**src/rtl/pc_pkg.sv**
```systemverilog
// Shared types for the program-counter unit: next-PC select encoding and FSM states.
package pc_pkg;

  typedef enum logic [1:0] {
    PC_SEQ    = 2'b00,
    PC_BRANCH = 2'b01,
    PC_JUMP   = 2'b10,
    PC_TRAP   = 2'b11
  } pc_sel_e;

  typedef enum logic [1:0] {
    BOOT = 2'b00,
    RUN  = 2'b01,
    HOLD = 2'b10
  } pc_state_e;

  // Any select other than sequential is a redirect of the fetch stream.
  function automatic logic is_redirect(pc_sel_e sel);
    return sel != PC_SEQ;
  endfunction

endpackage

```
**src/rtl/pc_next_calc.sv**
```systemverilog
// Combinational next-PC candidate generator with target-alignment check.
module pc_next_calc
  import pc_pkg::*;
#(
  parameter int unsigned     XLEN        = 32,
  parameter int unsigned     INCR        = 4,
  parameter int unsigned     ALIGN_BITS  = 2,
  parameter logic [XLEN-1:0] TRAP_VECTOR = XLEN'(32'h0000_0100)
) (
  input  logic [XLEN-1:0] pc,
  input  pc_sel_e         sel,
  input  logic [XLEN-1:0] imm,
  input  logic [XLEN-1:0] target,
  output logic [XLEN-1:0] next_pc,
  output logic [XLEN-1:0] raw_pc,
  output logic            misaligned
);

  localparam logic [XLEN-1:0] ALIGN_MASK = XLEN'((64'(1) << ALIGN_BITS) - 64'(1));

  logic checked;

  // Raw candidate; only PC-relative and absolute targets are alignment-checked.
  always_comb begin
    raw_pc  = pc + XLEN'(INCR);
    checked = 1'b0;
    case (sel)
      PC_SEQ:    raw_pc = pc + XLEN'(INCR);
      PC_BRANCH: begin
        raw_pc  = pc + imm;
        checked = 1'b1;
      end
      PC_JUMP: begin
        raw_pc  = {target[XLEN-1:1], 1'b0};
        checked = 1'b1;
      end
      PC_TRAP:   raw_pc = TRAP_VECTOR;
      default:   raw_pc = pc + XLEN'(INCR);
    endcase
  end

  assign misaligned = checked && ((raw_pc & ALIGN_MASK) != '0);
  assign next_pc    = misaligned ? TRAP_VECTOR : raw_pc;

endmodule

```
**src/rtl/pc_unit.sv**
```systemverilog
// Program-counter unit: fetch request handshake, redirect deferral under
// backpressure and misaligned-target trapping.
module pc_unit
  import pc_pkg::*;
#(
  parameter int unsigned     XLEN         = 32,
  parameter logic [XLEN-1:0] RESET_VECTOR = XLEN'(32'h0000_0000),
  parameter logic [XLEN-1:0] TRAP_VECTOR  = XLEN'(32'h0000_0100),
  parameter int unsigned     ALIGN_BITS   = 2,
  parameter int unsigned     INCR         = 4
) (
  input  logic            clk,
  input  logic            reset,
  input  logic [1:0]      choice,
  input  logic [XLEN-1:0] imm,
  input  logic [XLEN-1:0] target,
  input  logic            stall,
  input  logic            fetch_ready,
  output logic            fetch_valid,
  output logic [XLEN-1:0] pc_out,
  output logic [XLEN-1:0] pc_plus,
  output logic            exc_valid,
  output logic [XLEN-1:0] exc_pc,
  output logic [XLEN-1:0] exc_tval
);

  pc_state_e       state_q, state_d;
  logic [XLEN-1:0] pc_q, pc_d;
  logic            fv_q, fv_d;
  logic [XLEN-1:0] pend_pc_q, pend_pc_d;
  logic            pend_mis_q, pend_mis_d;
  logic [XLEN-1:0] pend_tval_q, pend_tval_d;
  logic            exc_valid_q, exc_valid_d;
  logic [XLEN-1:0] exc_pc_q, exc_pc_d;
  logic [XLEN-1:0] exc_tval_q, exc_tval_d;

  pc_sel_e         sel;
  logic            fire;
  logic            redirect;
  logic [XLEN-1:0] cand_pc;
  logic [XLEN-1:0] raw_pc;
  logic            cand_mis;

  assign sel      = pc_sel_e'(choice);
  assign fire     = fv_q & fetch_ready;
  assign redirect = is_redirect(sel);

  pc_next_calc #(
    .XLEN        (XLEN),
    .INCR        (INCR),
    .ALIGN_BITS  (ALIGN_BITS),
    .TRAP_VECTOR (TRAP_VECTOR)
  ) u_next_calc (
    .pc         (pc_q),
    .sel        (sel),
    .imm        (imm),
    .target     (target),
    .next_pc    (cand_pc),
    .raw_pc     (raw_pc),
    .misaligned (cand_mis)
  );

  // State register.
  always_ff @(posedge clk or posedge reset) begin
    if (reset) state_q <= BOOT;
    else       state_q <= state_d;
  end

  // Next state: an unaccepted redirect parks the unit in HOLD until the fetch fires.
  always_comb begin
    state_d = state_q;
    case (state_q)
      BOOT:    state_d = RUN;
      RUN:     if (redirect && !fire) state_d = HOLD;
      HOLD:    if (fire) state_d = RUN;
      default: state_d = BOOT;
    endcase
  end

  // Datapath next values; alignment is judged at capture so deferred traps report the same info.
  always_comb begin
    pc_d        = pc_q;
    fv_d        = (state_d != BOOT);
    pend_pc_d   = pend_pc_q;
    pend_mis_d  = pend_mis_q;
    pend_tval_d = pend_tval_q;
    exc_valid_d = 1'b0;
    exc_pc_d    = exc_pc_q;
    exc_tval_d  = exc_tval_q;
    case (state_q)
      RUN: begin
        if (redirect) begin
          if (fire) begin
            pc_d = cand_pc;
            if (cand_mis) begin
              exc_valid_d = 1'b1;
              exc_pc_d    = pc_q;
              exc_tval_d  = raw_pc;
            end
          end else begin
            pend_pc_d   = cand_pc;
            pend_mis_d  = cand_mis;
            pend_tval_d = raw_pc;
          end
        end else if (fire && !stall) begin
          pc_d = cand_pc;
        end
      end
      HOLD: begin
        // pc_q is frozen in HOLD, so it still equals the redirecting cycle's PC.
        if (fire) begin
          pc_d = pend_pc_q;
          if (pend_mis_q) begin
            exc_valid_d = 1'b1;
            exc_pc_d    = pc_q;
            exc_tval_d  = pend_tval_q;
          end
        end
      end
      default: ;
    endcase
  end

  // Datapath registers.
  always_ff @(posedge clk or posedge reset) begin
    if (reset) begin
      pc_q        <= RESET_VECTOR;
      fv_q        <= 1'b0;
      pend_pc_q   <= '0;
      pend_mis_q  <= 1'b0;
      pend_tval_q <= '0;
      exc_valid_q <= 1'b0;
      exc_pc_q    <= '0;
      exc_tval_q  <= '0;
    end else begin
      pc_q        <= pc_d;
      fv_q        <= fv_d;
      pend_pc_q   <= pend_pc_d;
      pend_mis_q  <= pend_mis_d;
      pend_tval_q <= pend_tval_d;
      exc_valid_q <= exc_valid_d;
      exc_pc_q    <= exc_pc_d;
      exc_tval_q  <= exc_tval_d;
    end
  end

  assign fetch_valid = fv_q;
  assign pc_out      = pc_q;
  assign pc_plus     = pc_q + XLEN'(INCR);
  assign exc_valid   = exc_valid_q;
  assign exc_pc      = exc_pc_q;
  assign exc_tval    = exc_tval_q;

endmodule
```
**config.mk**
```make
export PLATFORM = ihp-sg13g2
export DESIGN_NAME = pc_unit
export DESIGN_NICKNAME = d
export VERILOG_FILES = /design/src/rtl/pc_pkg.sv /design/src/rtl/pc_next_calc.sv /design/src/rtl/pc_unit.sv
export SDC_FILE = /design/constraint.sdc
export NUM_CORES = 1
export LEC_CHECK = 0
export BUFFER_PORTS_ARGS = -buffer_cell sg13g2_buf_2
export CAP_MARGIN = 20
export CORE_ASPECT_RATIO = 1.2
export CORE_MARGIN = 24
export CORE_UTILIZATION = 52
export CTS_BUF_LIST = sg13g2_buf_2 sg13g2_buf_4 sg13g2_buf_8
export CTS_CLUSTER_SIZE = 8
export DETAILED_ROUTE_END_ITERATION = 6
export PLACE_DENSITY = 0.79
export SYNTH_ARGS = -nofsm -noshare
export SYNTH_HDL_FRONTEND = slang
export SYNTH_SLANG_ARGS = --single-unit
```
**constraint.sdc**
```tcl
create_clock -name clk -period 3.5 [get_ports clk]
set_clock_uncertainty 0.1 [all_clocks]
set_input_delay 0.35 -clock clk [delete_from_list [all_inputs] [get_ports clk]]
set_output_delay 0.35 -clock clk [all_outputs]
set_load 0.02 [all_outputs]
```
==> out/results.tsv <==
stage	metric	value	unit
run_status	status	complete, but fails checks	
run_status	violated checks	fanout limit	
critical_path	Worst Setup SP	pc_out[6]	
drt	first drt pass iteration count	4	
timing	setup TNS	0	ns
drt	initial DRC count	711	
cells_and_area	Filler Cell Count	1756	
floorplanning	# Taps	0	
critical_path	CP startpoint kind	flop	
cells_and_area	area grow syn2layout	14.3	%
critical_path	Reg2Reg Setup Slack	0.45	ns
clock_network	CTS tree	built	
power_and_ir_drop	Pwr Density	407	nW/µm²
drt	Routed WL per cell	30.7	µm
grt	largest net degree at the start of global routing	17	
synth	simple logic cell fraction of the synthesized area	17.6	%
synth	Yosys top cell area share	45.2	%
timing	setup ws final	0.285	ns
synth	Distinct cells, synth	37	
clock_network	number of setup buffers added after CTS	0	
critical_path	critical path endpoint category	output pin	
critical_path	Worst Path Required	3.05	ns
clock_network	Clk Latency, worst-skew pair	0.31	ns
clock_network	Resized Gates After CTS	0	
synth	syn_nets	1184	
placed_design	routability cong.	0.580	
synth	sequential area share after synthesis	45.2	%
grt	vias in the first global route	8953	
flow_run	Max-cap violations	0	
placed_design	Detail Placement HPWL	34.2	mm
synth	Synth area leaders	dfrbpq_1, o21ai_1, nand2_1, mux2_1, xnor2_1	
floorplanning	Core ar.	33800	µm²
clock_network	root buf cell	buf_8	
synth	Cells after Synth	1114	
grt	first-pass GRT wire length	64.3	mm
floorplanning	Ports	200	
synth	mapped cell area	17900	µm²
floorplanning	row cnt	53	
clock_network	clk buf depth	3	
clock_network	CTS Hold Bufs	0	
hold_path	Hold Crit Start	fetch_ready	
clock_network	Clk pin slew, worst setup/hold paths	0.03	ns
floorplanning	Die Y	251	µm
critical_path	arrival time at the worst endpoint	2.76	ns
synth	YS warnings	1	
hold_path	worst hold path class	primary input to flop	
timing	RSZ-0062 raised after global routing	false	
drt	Metal3 routed WL	18.5	mm
clock_network	cts bufs inserted	49	
synth	post-synthesis compound-gate area fraction	16.5	%
floorplanning	die area	54600	µm²
timing	Slew HR	80.7	%
clock_network	htree depth	5	
grt	All-Layer GR Usage	10.3	%
clock_network	clock sinks	165	
drt	WL Metal2	22.0	mm
power_and_ir_drop	Pleak	972	nW
grt	initial antenna violation count	0	
synth	area leader, netlist	dfrbpq_1	
synth	ys flop type	dfrbpq_1	
critical_path	Critical R2R Launch	pc_out[6]	
synth	synthesis-stage register bit count	165	
drt	Via density	6.54	
drt	Routed WL	42.6	mm
power_and_ir_drop	Max IR drop VDD	0.0103	V
synth	proportion of synthesized area in mux cells	5.29	%
placed_design	Setup WS pre-CTS	0.434	ns
timing	WHS	0.145	ns
cells_and_area	Multi-input gate area	8300	µm²
hold_path	worst hold stages	3	
timing	Final Hold Fails	0	
timing	max-fanout violation count	1	
hold_path	WHS Endpoint	state_q[0]	
floorplanning	die width	217	µm
drt	ANT nets after route	0	
timing	Slew Limit Fails	0	
critical_path	Worst R2R End	pend_pc_q[31]	
power_and_ir_drop	overall power	8.33	mW
critical_path	reg2reg path depth	14	
cells_and_area	FF/Latch Area	8080	µm²
synth	Avg Synthesized Cell Area	16.1	µm²
drt	Vias	9086	
synth	largest family of logic cells by synthesized area	simple AND/OR/NAND/NOR gates	
timing	period utilization	91.8	%
critical_path	crit path kind	flop to output pin	
cells_and_area	Final #Nets	1456	
grt	gr ovfl total	0	
timing	Achievable Freq	311	MHz
placed_design	port bufs	198	
floorplanning	Initial Util	52.8	%
cells_and_area	ANT cells	0	
timing	worst slew pin tran	0.484	ns
cells_and_area	ratio of cells with drive above 1 in the final layout	18.7	%
critical_path	Crit Path Max Fanout	6	
timing	minimum clock period	3.21	ns
drt	WL Metal4	1.96	mm
timing	Setup violations, final	0	
drt	DRC Markers	0	
synth	XOR/XNOR Fraction of Synth Area	6.98	%
==> layout by cell type (no fill, tap or decap), drive strengths merged <==
cell type    n
and4         3
a221oi       6
a21oi       74
and3        26
o21ai      171
a22oi       36
buf        374
or3          3
nor4         5
xor2        25
nand3       23
nand3b       1
dfrbpq     165
nand2      159
nand4        9
a21o        19
nor3        21
and2        16
inv         34
nor2        69
nand2b      17
nor2b        6
xnor2       61
mux2        52
or2         14
==> cell families after synthesis <==
kind of cell           count (synthesis)
AO/OA/AOI/OAI                        306
XOR/XNOR                              86
buffers and inverters                133
flip-flops                           165
multiplexers                          52
AND/OR/NAND/NOR                      372
==> worst max path at each step <==
| stage | endpoint | cells after the start |
|---|---|---|
| floorplan | exc_pc[0] | 1 |
| global placement | pend_pc_q[31] | 14 |
| detailed placement | pend_pc_q[31] | 14 |
| CTS | pc_plus[31] | 12 |
| global route | pc_plus[31] | 12 |
| finish | pc_plus[31] | 12 |
==> per-layer routing <==
layer | track usage [%] | share of wire, % | vias up
Metal1 | - | - | 4480
Metal2 | 26.1 | 52 | 4293
Metal5 | 0.0886 | 0.28 | -
Metal4 | 0.548 | 4.6 | 8
Metal3 | 15.7 | 43 | 305
==> synthesized netlist by cell type, drive strengths merged, types with 9 or more instances <==
cell and count:
o21ai 171, dfrbpq 165, nand2 159, buf 102
a21oi 74, nor2 69, xnor2 61, mux2 52
a22oi 36, inv 29, and3 26, xor2 25
nand3 23, nor3 21, a21o 19, nand2b 17
and2 16, or2 14, nand4 9
==> cell type report <==
type	count	area share [%]
inverters	29	0.772
multi-input cells	816	40.6
repair buffers	325	13.3
clock buffers	49	5.65
flip-flops and latches	165	39.5
clock inverters	5	0.133
==> sequential cells by signal, indices dropped and copies added, names as in the netlist <==
| signal | flops |
|---|---|
| pend_tval_q | 32 |
| pend_pc_q | 32 |
| state_q | 2 |
| pc_out | 32 |
| exc_pc | 32 |
| pend_mis_q | 1 |
| exc_tval | 32 |
| fetch_valid | 1 |
| exc_valid | 1 |
==> where the power goes <==
part / switching, mW / internal, mW / total [mW]
clock network: 0.569 / 1.03 / 1.60
logic: 1.71 / 1.07 / 2.78
registers: 0.349 / 3.59 / 3.94
==> worst max-delay path, cell delays in order, from the launching register on <==
cell and delay (ns):
dfrbpq_1 0.25, buf_1 0.15, and4_2 0.23, nand4_1 0.25
nor4_2 0.30, nand4_1 0.30, nor2_2 0.14, and4_2 0.23
nand2_2 0.11, nor2_2 0.11, nand4_1 0.14, xnor2_1 0.14
buf_2 0.12
==> metrics by stage <==
stage,util (%),cell area [µm²],std cells
after floorplan,-,17900,1114
after global placement,56.9,19300,1335
after detailed placement,56.9,19300,1335
after CTS,60.4,20400,1389
after global routing,60.4,20400,1389
final,60.4,20400,1389
(Power assumes the default switching activity.)
